### src/rtl/pattern_dac_gen_if.sv
// Control/config and output signals of the pattern DAC generator, grouped for
// connection between the register block (master) and the generator (slave).
interface pattern_dac_gen_if #(
  parameter int PAT_W = 32,
  parameter int DAC_W = 14,
  parameter int LEN_W = $clog2(PAT_W)
);
  logic             start;
  logic             stop;
  logic             abort;
  logic [PAT_W-1:0] pat;
  logic [LEN_W-1:0] pat_len;
  logic             msb_first;
  logic [15:0]      bit_cycles;
  logic [15:0]      gap_cycles;
  logic [7:0]       burst_num;
  logic [DAC_W-1:0] level_hi;
  logic [DAC_W-1:0] level_lo;
  logic [DAC_W-1:0] dac_data;
  logic             pwm_out;
  logic             busy;
  logic             done;
  logic [7:0]       burst_cnt;

  modport master (
    output start, stop, abort, pat, pat_len, msb_first, bit_cycles,
           gap_cycles, burst_num, level_hi, level_lo,
    input  dac_data, pwm_out, busy, done, burst_cnt
  );

  modport slave (
    input  start, stop, abort, pat, pat_len, msb_first, bit_cycles,
           gap_cycles, burst_num, level_hi, level_lo,
    output dac_data, pwm_out, busy, done, burst_cnt
  );
endinterface

### src/rtl/pattern_dac_gen.sv
// Serialises a shadowed bit pattern onto pwm_out/dac_data in repeated bursts
// separated by a programmable gap, with graceful stop and immediate abort.
module pattern_dac_gen #(
  parameter int PAT_W = 32,
  parameter int DAC_W = 14,
  parameter int LEN_W = $clog2(PAT_W)
) (
  input logic              clk,
  input logic              rst_n,
  pattern_dac_gen_if.slave bus
);
  // state  | meaning
  // IDLE   | waiting for start, outputs at level_lo
  // ACTIVE | emitting pattern bits
  // GAP    | low output between bursts
  // DONE   | one-cycle completion pulse
  typedef enum logic [1:0] {IDLE, ACTIVE, GAP, DONE} state_t;

  state_t           state, state_nx;
  logic [PAT_W-1:0] pat_s;
  logic [LEN_W-1:0] len_s;
  logic             msb_s;
  logic [15:0]      bit_cycles_s, gap_s;
  logic [7:0]       burst_num_s;
  logic [DAC_W-1:0] hi_s, lo_s;

  logic [15:0]      tmr, tmr_nx;
  logic [LEN_W-1:0] bit_idx, bit_nx;
  logic             stop_pending, pend_nx;
  logic             capture, cnt_clr, cnt_inc;
  logic [7:0]       cnt;
  logic             pwm_r, busy_r, done_r;
  logic [DAC_W-1:0] dac_r;

  logic [LEN_W:0]   len_ext;
  logic [LEN_W-1:0] len_clamped, sel;
  logic             cur_bit, last_bit, last_burst, stop_now;

  assign len_ext     = {1'b0, bus.pat_len};
  assign len_clamped = (len_ext > (LEN_W+1)'(PAT_W-1)) ? LEN_W'(PAT_W-1) : bus.pat_len;
  assign sel         = msb_s ? (len_s - bit_idx) : bit_idx;
  assign cur_bit     = |(pat_s & (PAT_W'(1) << sel));
  assign last_bit    = (bit_idx == len_s);
  // cnt still holds the pre-increment count while the final bit is on
  assign last_burst  = (burst_num_s != 8'd0) &&
                       (({1'b0, cnt} + 9'd1) == {1'b0, burst_num_s});
  assign stop_now    = stop_pending | bus.stop;

  always_comb begin
    state_nx = state;
    tmr_nx   = tmr;
    bit_nx   = bit_idx;
    pend_nx  = stop_pending;
    capture  = 1'b0;
    cnt_clr  = 1'b0;
    cnt_inc  = 1'b0;
    case (state)
      IDLE: begin
        if (bus.start && !bus.abort) begin
          state_nx = ACTIVE;
          capture  = 1'b1;
          cnt_clr  = 1'b1;
          pend_nx  = 1'b0;
          tmr_nx   = bus.bit_cycles;
          bit_nx   = '0;
        end
      end
      ACTIVE: begin
        if (bus.stop) pend_nx = 1'b1;
        if (bus.abort) begin
          state_nx = DONE;
        end else if (tmr == 16'd0) begin
          tmr_nx = bit_cycles_s;
          if (last_bit) begin
            cnt_inc = 1'b1;
            bit_nx  = '0;
            if (last_burst || stop_now) begin
              state_nx = DONE;
            end else if (gap_s != 16'd0) begin
              state_nx = GAP;
              tmr_nx   = gap_s - 16'd1;
            end
          end else begin
            bit_nx = bit_idx + LEN_W'(1);
          end
        end else begin
          tmr_nx = tmr - 16'd1;
        end
      end
      GAP: begin
        if (bus.stop) pend_nx = 1'b1;
        if (bus.abort || stop_now) begin
          state_nx = DONE;
        end else if (tmr == 16'd0) begin
          state_nx = ACTIVE;
          tmr_nx   = bit_cycles_s;
          bit_nx   = '0;
        end else begin
          tmr_nx = tmr - 16'd1;
        end
      end
      DONE: begin
        state_nx = IDLE;
        pend_nx  = 1'b0;
      end
      default: state_nx = IDLE;
    endcase
  end

  always_ff @(posedge clk) begin
    if (!rst_n) begin
      state        <= IDLE;
      tmr          <= '0;
      bit_idx      <= '0;
      stop_pending <= 1'b0;
      pat_s        <= '0;
      len_s        <= '0;
      msb_s        <= 1'b0;
      bit_cycles_s <= '0;
      gap_s        <= '0;
      burst_num_s  <= '0;
      hi_s         <= '0;
      lo_s         <= '0;
      cnt          <= '0;
      pwm_r        <= 1'b0;
      dac_r        <= '0;
      busy_r       <= 1'b0;
      done_r       <= 1'b0;
    end else begin
      state        <= state_nx;
      tmr          <= tmr_nx;
      bit_idx      <= bit_nx;
      stop_pending <= pend_nx;
      if (capture) begin
        pat_s        <= bus.pat;
        len_s        <= len_clamped;
        msb_s        <= bus.msb_first;
        bit_cycles_s <= bus.bit_cycles;
        gap_s        <= bus.gap_cycles;
        burst_num_s  <= bus.burst_num;
        hi_s         <= bus.level_hi;
        lo_s         <= bus.level_lo;
      end
      if (cnt_clr)                      cnt <= '0;
      else if (cnt_inc && cnt != 8'hFF) cnt <= cnt + 8'd1;
      // outputs trail the state by one clock so pwm and dac move together
      pwm_r  <= (state == ACTIVE) && cur_bit;
      dac_r  <= ((state == ACTIVE) && cur_bit) ? hi_s : lo_s;
      busy_r <= (state != IDLE);
      done_r <= (state == DONE);
    end
  end

  assign bus.pwm_out   = pwm_r;
  assign bus.dac_data  = dac_r;
  assign bus.busy      = busy_r;
  assign bus.done      = done_r;
  assign bus.burst_cnt = cnt;
endmodule
### src/flat_wrapper.sv
// flat-port wrapper written by rule: the top's interface ports become plain ports
module pattern_dac_gen_flat 
#(
  parameter int PAT_W = 32,
  parameter int DAC_W = 14,
  parameter int LEN_W = $clog2(PAT_W)
)
  (clk, rst_n, bus_start, bus_stop, bus_abort, bus_pat, bus_pat_len, bus_msb_first, bus_bit_cycles, bus_gap_cycles, bus_burst_num, bus_level_hi, bus_level_lo, bus_dac_data, bus_pwm_out, bus_busy, bus_done, bus_burst_cnt);
  pattern_dac_gen_if #(.PAT_W(PAT_W), .DAC_W(DAC_W), .LEN_W(LEN_W)) bus_i ();
  input logic clk;
  input logic rst_n;
  input wire logic [$bits(bus_i.start)-1:0] bus_start;
  input wire logic [$bits(bus_i.stop)-1:0] bus_stop;
  input wire logic [$bits(bus_i.abort)-1:0] bus_abort;
  input wire logic [$bits(bus_i.pat)-1:0] bus_pat;
  input wire logic [$bits(bus_i.pat_len)-1:0] bus_pat_len;
  input wire logic [$bits(bus_i.msb_first)-1:0] bus_msb_first;
  input wire logic [$bits(bus_i.bit_cycles)-1:0] bus_bit_cycles;
  input wire logic [$bits(bus_i.gap_cycles)-1:0] bus_gap_cycles;
  input wire logic [$bits(bus_i.burst_num)-1:0] bus_burst_num;
  input wire logic [$bits(bus_i.level_hi)-1:0] bus_level_hi;
  input wire logic [$bits(bus_i.level_lo)-1:0] bus_level_lo;
  output wire logic [$bits(bus_i.dac_data)-1:0] bus_dac_data;
  output wire logic [$bits(bus_i.pwm_out)-1:0] bus_pwm_out;
  output wire logic [$bits(bus_i.busy)-1:0] bus_busy;
  output wire logic [$bits(bus_i.done)-1:0] bus_done;
  output wire logic [$bits(bus_i.burst_cnt)-1:0] bus_burst_cnt;
  assign bus_i.start = bus_start;
  assign bus_i.stop = bus_stop;
  assign bus_i.abort = bus_abort;
  assign bus_i.pat = bus_pat;
  assign bus_i.pat_len = bus_pat_len;
  assign bus_i.msb_first = bus_msb_first;
  assign bus_i.bit_cycles = bus_bit_cycles;
  assign bus_i.gap_cycles = bus_gap_cycles;
  assign bus_i.burst_num = bus_burst_num;
  assign bus_i.level_hi = bus_level_hi;
  assign bus_i.level_lo = bus_level_lo;
  assign bus_dac_data = bus_i.dac_data;
  assign bus_pwm_out = bus_i.pwm_out;
  assign bus_busy = bus_i.busy;
  assign bus_done = bus_i.done;
  assign bus_burst_cnt = bus_i.burst_cnt;
  pattern_dac_gen #(.PAT_W(PAT_W), .DAC_W(DAC_W), .LEN_W(LEN_W)) u_core (.clk(clk), .rst_n(rst_n), .bus(bus_i));
endmodule
### config.mk
export PLATFORM = asap7
export DESIGN_NAME = pattern_dac_gen_flat
export DESIGN_NICKNAME = d
export VERILOG_FILES = /design/src/rtl/pattern_dac_gen_if.sv /design/src/rtl/pattern_dac_gen.sv /design/src/flat_wrapper.sv
export SDC_FILE = /design/constraint.sdc
export NUM_CORES = 1
export LEC_CHECK = 0
export ABC_AREA = 1
export BUFFER_PORTS_ARGS = -buffer_cell BUFx2_ASAP7_75t_R
export CORE_ASPECT_RATIO = 2
export CORE_MARGIN = 1.2
export CORE_UTILIZATION = 50
export CORNER = TC
export DETAILED_ROUTE_END_ITERATION = 8
export PLACE_DENSITY = 0.76
export SYNTH_ARGS = -nofsm -noshare
export SYNTH_HDL_FRONTEND = slang
export SYNTH_SLANG_ARGS = --single-unit
### constraint.sdc
# times in ps, capacitances in fF
create_clock -name clk -period 480 [get_ports clk]
set_input_delay 72 -clock clk [delete_from_list [all_inputs] [get_ports clk]]
set_output_delay 72 -clock clk [all_outputs]
set_load 10 [all_outputs]
==> results of run 1 <==
[state kept, by name, summed over array words and instances, names as in the netlist, 2 cells and up]
register,count
u_core.bus.dac_data,14
u_core.state,2
u_core.gap_s,16
u_core.bit_idx,5
u_core.len_s,5
u_core.bus.burst_cnt,8
u_core.lo_s,14
u_core.bit_cycles_s,16
u_core.tmr,16
u_core.pat_s,32
u_core.burst_num_s,8
u_core.hi_s,14
[cell families (layout without fill, tap and decap cells)]
family / after synthesis / in the layout / share of synthesized area
flops: 155 / 155 / 0.3381
buf+inv: 203 / 346 / 0.08800
compound gates: 368 / 368 / 0.2956
simple gates: 306 / 306 / 0.2332
fa+ha+maj: 2 / 2 / 0.003053
xor+xnor: 35 / 35 / 0.04209
[layer usage]
layer  global-route usage  up-vias  wire (um)
M1                      -     3771          -
M2                 0.1877     4979        939
M3                 0.2274      380       1581
M4                0.02927       79        196
M5                0.03118        2         92
M6                      0        0          1
M7                      0        -          0
[what timing repair did]
item / 4_1_cts / 5_1_grt
pin swaps: 0 / 7
cloned: 0 / 1
gates resized for setup: 1 / 4
endpoints found under the setup margin: 6 / 15
setup buffers: 0 / 2
[layout make-up]
class	instances	area [um^2]	share of cell area
multi-input cells	711	76.92	0.4965
inverters	143	6.444	0.04159
well taps	170	4.957	0.03199
flip-flops and latches	155	45.20	0.2917
repair buffers	171	13.65	0.08808
clock inverters	5	0.4374	0.002823
clock buffers	27	7.334	0.04733
[report_power, final]
group	switching (mW)	internal [mW]	leakage (nW)
registers	0.0398	0.465	34.7
logic	0.318	0.249	95.7
clock network	0.171	0.325	11.9
total	0.529	1.04	142
[critical path: cells and delay by family, from the launching register on]
kind | cells | cell delay, ps
buf+inv | 3 | 66
flops | 1 | 55
xor+xnor | 1 | 39
compound gates | 4 | 102
simple gates | 7 | 141
fa+ha+maj | 1 | 40
[worst max-delay path by stage]
stage,startpoint,endpoint,slack [ps],cells past startpoint
global placement,u_core.bit_idx[2]$_SDFFE_PN0P_,u_core.bus.dac_data[3]$_SDFF_PN0_,18,15
global route,u_core.bit_idx[2]$_SDFFE_PN0P_,u_core.bus.dac_data[5]$_SDFF_PN0_,-4,16
floorplan,u_core.bit_idx[2]$_SDFFE_PN0P_,u_core.bus.dac_data[10]$_SDFF_PN0_,-9,16
CTS,u_core.bit_idx[2]$_SDFFE_PN0P_,u_core.bus.dac_data[13]$_SDFF_PN0_,0.2,16
finish,u_core.bit_idx[2]$_SDFFE_PN0P_,u_core.bus.dac_data[5]$_SDFF_PN0_,7,16
detailed placement,u_core.bit_idx[2]$_SDFFE_PN0P_,u_core.bus.dac_data[4]$_SDFF_PN0_,16,15
[cell usage after synthesis (all sizes together)]
cell type / number
AND4: 6
OR3: 16
INV: 143
NAND2: 126
DFFHQN: 155
XOR2: 21
OR4: 4
NAND3: 30
OR2: 1
AND3: 14
BUF: 60
XNOR2: 14
OAI21: 56
AND2: 36
AOI21: 66
OA211: 38
AO221: 1
AND5: 1
OA21: 148
NOR3: 9
AOI211: 5
NOR2: 63
FA: 2
AO21: 54
[through the flow]
| step | hold WS (ps) | util | power (mW) | setup TNS [ps] | cell area, um^2 |
|---|---|---|---|---|---|
| after floorplan | 51.38 | - | 1.009 | -90.66 | 133.9 |
| after global placement | 52.51 | 0.5560 | 1.073 | 0 | 146.8 |
| after detailed placement | 53.77 | 0.5560 | 1.076 | 0 | 146.8 |
| after CTS | 10.17 | 0.5857 | 1.569 | 0 | 154.6 |
| after global routing | 8.147 | 0.5870 | 1.613 | -29.32 | 154.9 |
| final | 12.40 | 0.5870 | 1.568 | 0 | 154.9 |
==> results.cfg, run 1 <==
[grt]
grt_pass1_vias = 8956
grt_usage = 0.09891
grt_pass1_wl_um = 4455
gr-total-overflow = 0
grt_max_degree = 70

[yosys]
yosysUniqueCellTypes = 39
synth_area_leaders = DFFHQNx1 (34%), OA21x2 (11%), NAND2x1 (7.9%), AOI21x1 (5.8%), OAI21x1 (4.9%)
synth_top_cell_area_share = 0.3381
avgSynthCellArea_um2 = 0.1251
postSynthCellCount = 1069
ys_ff_latch = 155
synth_top_area_cell = DFFHQNx1
synthesis.nets = 1182
yosysSeqAreaShare = 0.3381
ys.warnings.count = 1
synth_area_um2 = 133.7

[route]
avgViaCountPerCell = 6.665
first_pass_iters = 4
drt-wirelength-per-cell_um = 2.033
wl_um = 2810
via_count = 9211
drc_errors = 0
postRouteAntennaNets = 0
drt_iter0_markers = 192

[status]
status = completed

[layout]
final_nets = 1312
n_fill_cell = 1445
num_antenna_cells = 0
layout_common_cells = DFFHQNx1 (155), OA21x2 (148), INVx1 (135), BUFx2 (135), NAND2x1 (119)
mostFrequentLayoutCell = DFFHQNx1
fin_cells = 1382
area_growth_syn_to_layout_pct = 15.89
layout-drive-gt1-share = 0.4002

[sta]
setup_viol = 0
max_freq_mhz = 2113
final_hold_viol_count = 0
post-route-min-period_ps = 473.2
tightest_slew_ps = 151.7
worst_slack_ps = 6.767
maxSlewHeadroom = 0.5260
slew_violations = 0
fin_crit_sh = 0.9859
skew_ps = 11.81
rsz0062_at_grt = true

[placement]
place_inst = 1347
dp_slack_ps = 15.69
routabilityCongestion = 0.5312
portBuffers = 135
dpl.hpwl_um = 2171

[critical_path]
r2r_slack_ps = 7
timing.rr.end = u_core.bus.dac_data[5]$_SDFF_PN0_
cpMostUsedCell = NOR2x1
cp_slowest_cell = DFFHQNx1
r2r_cells = 16
worstPathRequired_ps = 537
start_kind = flip-flop
path_cells = XOR2x2, AO21x1, NOR2x1, AO221x1, FAx1, OA21x2, INVx2, OR3x1, NAND3x1, NOR2x1, INVx1, NOR2x1, NAND2x2, BUFx6f, NAND3x1, AOI21x1
cp_max_fo = 13
cp.arrival_ps = 530
r2r_start = u_core.bit_idx[2]$_SDFFE_PN0P_
criticalPathCategory = reg2reg
critPathCaptureType = flip-flop
critPathMaxStageDelay_ps = 55

[clock_network]
clkTransAtPathRegs_ps = 13
cts_sinks = 155
root_buffer = BUFx8
numCtsBuffers = 17
insertion_delay_ps = 84
cts_buffer_depth = 2
h-tree-depth = 4
cts_tree = done
cts_hold_buffers = 0

[die]
rows = 85
io_pins = 136
die_w_um = 13.96
start_util = 0.5065
die_h_um = 25.52
dieArea_um2 = 356.4
core_um2 = 264.0

[power_and_ir_drop]
p_leak_nw = 142.2
vdd_drop_max_mv = 3.308
p_per_area_mw_per_mm2 = 10120

[worst_hold_path]
whs_endpoint = u_core.pat_s[29]$_SDFFE_PN0P_
hold_path_startpoint = bus_pat[29]
hp-class = in2reg
whs_path_depth = 2

[run]
cap_violations = 0
Note: power is estimated with default switching activity, not from simulation.
==> run 2, diff against run 1 <==
- CTS_BUF_LIST: not set -> BUFx8_ASAP7_75t_R
- SETUP_SLACK_MARGIN: not set -> 2.0
==> results.cfg, run 2 (same netlist as run 1, synthesis figures left out) <==
[die]
io_pins = 136
start_util = 0.5065
rows = 85
die_h_um = 25.52
die_w_um = 13.96
core_um2 = 264.0
dieArea_um2 = 356.4

[route]
drt-m2-wl_um = 936
wl_um = 2782
drt_iter0_markers = 165
drt-wirelength-per-cell_um = 2.014
via_count = 9215
drc_errors = 0
wl_m4_um = 188
dr_wl_m3_um = 1562
first_pass_iters = 3
postRouteAntennaNets = 0
avgViaCountPerCell = 6.673
highest_layer = M5

[layout]
area_growth_syn_to_layout_pct = 13.37
n_fill_cell = 1473
top_register = u_core.pat_s
final_nets = 1311
num_antenna_cells = 0
largest_reg_flops = 32
mostFrequentLayoutCell = DFFHQNx1
layout-drive-gt1-share = 0.3997
layout_common_cells = DFFHQNx1 (155), OA21x2 (148), INVx1 (135)

[critical_path]
cp.arrival_ps = 513
r2r_slack_ps = 14
cp_top_family = simple AND/OR/NAND/NOR gates
crit_path_start = u_core.len_s[2]$_SDFFE_PN0P_
r2r_cells = 16
critPathMaxStageDelay_ps = 56
worst-path-stages = 16
start_kind = flip-flop
crit_buf_inv = 3
cp_slowest_cell = DFFHQNx1
timing.rr.end = u_core.bus.dac_data[10]$_SDFF_PN0_
r2r_start = u_core.len_s[2]$_SDFFE_PN0P_
endpoint = u_core.bus.dac_data[10]$_SDFF_PN0_
path_cells = XOR2x2, AO21x1, NOR2x1, AO221x1, FAx1, OA21x2, BUFx6f, OR4x1, NAND3x1, INVx1, NAND2x1, NOR2x1, NAND2x2, BUFx6f, NAND3x1, AOI21x1
cp_max_fo = 12
criticalPathCategory = reg2reg
worstPathRequired_ps = 527
critPathCaptureType = flip-flop

[power_and_ir_drop]
vdd_drop_max_mv = 2.543
p_per_area_mw_per_mm2 = 9036
p_leak_nw = 136.0

[grt]
grt_pass1_wl_um = 4412
gr-total-overflow = 0
grt_max_degree = 70
grt_usage = 0.09764
grt_pass1_vias = 8904

[sta]
worst_slack_ps = 14.38
rsz0062_at_grt = false
max_freq_mhz = 2148
maxSlewHeadroom = 0.5170
final_hold_viol_count = 0
setup_viol = 0
slew_violations = 0
post-route-min-period_ps = 465.6
skew_ps = 4.404
fin_crit_sh = 0.9700
hold-worst-slack_ps = 29.53
tightest_slew_ps = 154.5

[clock_network]
cts_hold_buffers = 0
cts_tree = done
cts_buffer_depth = 2
clkTransAtPathRegs_ps = 17
h-tree-depth = 4
root_buffer = BUFx8
numCtsBuffers = 17
insertion_delay_ps = 65
cts_sinks = 155

[placement]
dpl.hpwl_um = 2171
routabilityCongestion = 0.5312
portBuffers = 135
dp_slack_ps = 15.69

[run]
cap_violations = 0

[status]
status = completed

[worst_hold_path]
hp-class = in2reg
## run 2: area by class of cell
class | instances | area, um^2 | share of cell area
clock inverters | 11 | 0.8311 | 0.005483
multi-input cells | 711 | 76.92 | 0.5075
clock buffers | 21 | 3.674 | 0.02424
inverters | 143 | 6.459 | 0.04261
flip-flops and latches | 155 | 45.20 | 0.2982
well taps | 170 | 4.957 | 0.03270
repair buffers | 170 | 13.53 | 0.08926
## run 2: worst min path at each step
stage,cells past startpoint,to,slack [ps],start
after floorplan,1,u_core.stop_pending$_SDFFE_PN0P_,51,u_core.stop_pending$_SDFFE_PN0P_
after global placement,1,u_core.stop_pending$_SDFFE_PN0P_,53,u_core.stop_pending$_SDFFE_PN0P_
after detailed placement,1,u_core.stop_pending$_SDFFE_PN0P_,54,u_core.stop_pending$_SDFFE_PN0P_
after CTS,2,u_core.pat_s[17]$_SDFFE_PN0P_,26,bus_pat[17]
after global routing,2,u_core.pat_s[17]$_SDFFE_PN0P_,24,bus_pat[17]
final,2,u_core.lo_s[6]$_SDFFE_PN0P_,30,bus_level_lo[6]
## run 2: what timing repair did
action / 4_1_cts / 5_1_grt
endpoints found under the setup margin: 0 / 14
setup buffers: 0 / 2
gates resized for setup: 0 / 4
endpoints found under the hold margin: 0 / 0
## run 2: metrics by stage
| step | instances | util | cell area [um^2] | power (mW) | setup TNS, ps |
|---|---|---|---|---|---|
| 4_1_cts | 1379 | 0.5731 | 151.3 | 1.370 | 0 |
| 5_1_grt | 1381 | 0.5742 | 151.6 | 1.413 | 0 |
| 3_5_place_dp | 1347 | 0.5560 | 146.8 | 1.076 | 0 |
| 6_report | 1381 | 0.5742 | 151.6 | 1.370 | 0 |
| 3_3_place_gp | 1347 | 0.5560 | 146.8 | 1.073 | 0 |
| 2_1_floorplan | 1069 | - | 133.9 | 1.009 | -90.66 |
## run 2: metal layers
| metal | vias up | GRT usage |
|---|---|---|
| M2 | 4990 | 0.1857 |
| M4 | 87 | 0.02660 |
| M6 | 0 | 0 |
| M7 | - | 0 |
| M5 | 0 | 0.03152 |
| M1 | 3768 | - |
| M3 | 370 | 0.2254 |
## run 2: power by group
group	switching [mW]	internal (mW)
clock	0.146	0.156
combinational	0.317	0.248
sequential	0.0399	0.463
==> run 3, diff against run 2 <==
- CORE_UTILIZATION: 50 -> 45
- CTS_CLUSTER_DIAMETER: not set -> 50
- PLACE_DENSITY: 0.76 -> 0.7
- clock period: 480 -> 405 ps (I/O delays scaled with it)
==> results.cfg, run 3 (same netlist as run 1, synthesis figures left out) <==
[layout]
largest_reg_flops = 32
multi_input_area_um2 = 77.49
final_nets = 1345
regArea_um2 = 45.20
num_antenna_cells = 0
n_fill_cell = 1560
layout-drive-gt1-share = 0.4204
mostFrequentLayoutCell = DFFHQNx1
layout_common_cells = DFFHQNx1 (155), OA21x2 (148), INVx1 (134), BUFx2 (134), NAND2x1 (118)
area_growth_syn_to_layout_pct = 16.20
top_register = u_core.pat_s
post-route-util = 0.5345

[sta]
setup_viol = 15
fin_setup_tns_ps = -958.0
tightest_slew_ps = 188.2
max_freq_mhz = 2127
post-route-min-period_ps = 470.2
slew_violations = 0
skew_ps = 4.967
rsz0062_at_grt = true
maxSlewHeadroom = 0.4119
final_hold_viol_count = 0
fin_crit_sh = 1.161
worst_slack_ps = -65.25

[critical_path]
start_kind = flip-flop
timing.rr.end = u_core.bus.dac_data[8]$_SDFF_PN0_
r2r_start = u_core.len_s[2]$_SDFFE_PN0P_
criticalPathCategory = reg2reg
r2r_cells = 16
cp.arrival_ps = 519
cp_slowest_cell = DFFHQNx1
critPathMaxStageDelay_ps = 56
r2r_slack_ps = -65
crit_path_start = u_core.len_s[2]$_SDFFE_PN0P_
worstPathRequired_ps = 453
endpoint = u_core.bus.dac_data[8]$_SDFF_PN0_
path_cells = XOR2x2, AO21x1, NOR2x1, AO221x1, FAx1, OA21x2, INVx3, OR3x1, NAND3x1, INVx1, NAND2x1, NOR2x1, NAND2x2, BUFx6f, NAND3x1, AOI21x1
cp_max_fo = 13
critPathCaptureType = flip-flop

[route]
drt_iter0_markers = 155
via_count = 9307
drt-wirelength-per-cell_um = 2.020
first_pass_iters = 3
avgViaCountPerCell = 6.545
wl_um = 2872
postRouteAntennaNets = 0
drc_errors = 0

[clock_network]
cts_tree = done
numCtsBuffers = 17
insertion_delay_ps = 66
clkTransAtPathRegs_ps = 18
root_buffer = BUFx8
cts_sinks = 155
h-tree-depth = 4
cts_buffer_depth = 2
cts_hold_buffers = 0

[die]
dieArea_um2 = 390.6
start_util = 0.4600
die_w_um = 14.59
io_pins = 136
rows = 89
core_um2 = 290.7
die_h_um = 26.78

[power_and_ir_drop]
p_per_area_mw_per_mm2 = 10590
vdd_drop_max_mv = 3.312
p_leak_nw = 142.9
power_mw = 1.645

[run]
cap_violations = 0

[grt]
grt_util_m2 = 0.1782
grt_pass1_vias = 9117
grt_max_degree = 84
grt_pass1_wl_um = 4577
grtUsagem3 = 0.2154
gr-total-overflow = 0
grt_usage = 0.09275
use_m4 = 0.02659
top_usage_layer = M3

[placement]
dp_slack_ps = -68.37
portBuffers = 135
dpl.hpwl_um = 2229
routabilityCongestion = 0.5367

[worst_hold_path]
hp-class = in2reg
whs_path_depth = 2

[status]
violations = negative setup slack
status = finished, violations left
## run 3: cell types whose count changed in the layout (fill, tap and decap cells not counted), moves of 2 or more
| cell | before | now |
|---|---|---|
| NAND3x1 | 27 | 25 |
| BUFx3 | 25 | 56 |
| BUFx8 | 21 | 19 |
| BUFx6f | 10 | 13 |
| NAND3x2 | 3 | 5 |
## run 3: per-stage QoR
stage	area [um^2]	hold WS [ps]	cells
floorplan	134.1	51.38	1069
global placement	149.9	52.49	1385
detailed placement	149.9	52.90	1385
CTS	154.8	13.62	1419
global route	155.4	11.74	1422
finish	155.4	17.06	1422
## run 3: repair_timing
item,4_1_cts,5_1_grt
endpoints found under the setup margin,15,35
gates cloned,2,0
resized for setup,10,4
setup buffers,1,3
pin swaps,9,3
## run 3: metal layers
layer | wire [um] | up-vias | part of all wire
M1 | - | 3832 | -
M2 | 982 | 5038 | 0.34
M3 | 1609 | 364 | 0.56
M4 | 197 | 73 | 0.069
M5 | 84 | 0 | 0.029
M6 | 0 | 0 | 0
M7 | 0 | - | 0
## run 3: layout make-up
cell class / instances / area share
clock inverter: 12 / 0.005818
inverter: 143 / 0.04176
timing repair buffer: 204 / 0.1079
clock buffer: 19 / 0.02140
tap: 178 / 0.03341
multi-input combinational: 711 / 0.4988
sequential: 155 / 0.2909
## run 3: critical path: cells and delay by family (launching register included)
kind                     cells  cell delay (ps)
AO/OA/AOI/OAI                4              109
XOR/XNOR                     1               40
adder cells (fa/ha/maj)      1               41
buffers and inverters        3               62
flip-flops                   1               56
AND/OR/NAND/NOR              7              139
## run 3: worst min path at each step
stage | from | to | slack, ps
2_1_floorplan | u_core.stop_pending$_SDFFE_PN0P_ | u_core.stop_pending$_SDFFE_PN0P_ | 51
3_3_place_gp | u_core.stop_pending$_SDFFE_PN0P_ | u_core.stop_pending$_SDFFE_PN0P_ | 52
3_5_place_dp | u_core.stop_pending$_SDFFE_PN0P_ | u_core.stop_pending$_SDFFE_PN0P_ | 53
4_1_cts | bus_level_lo[10] | u_core.lo_s[10]$_SDFFE_PN0P_ | 14
5_1_grt | bus_level_lo[8] | u_core.lo_s[8]$_SDFFE_PN0P_ | 12
6_report | bus_level_lo[10] | u_core.lo_s[10]$_SDFFE_PN0P_ | 17
## run 3: power by group
| group | leakage, nW | internal, mW | switching, mW | total [mW] |
|---|---|---|---|---|
| combinational | 103 | 0.318 | 0.391 | 0.710 |
| sequential | 34.7 | 0.548 | 0.0445 | 0.592 |
| clock | 5.51 | 0.170 | 0.174 | 0.343 |
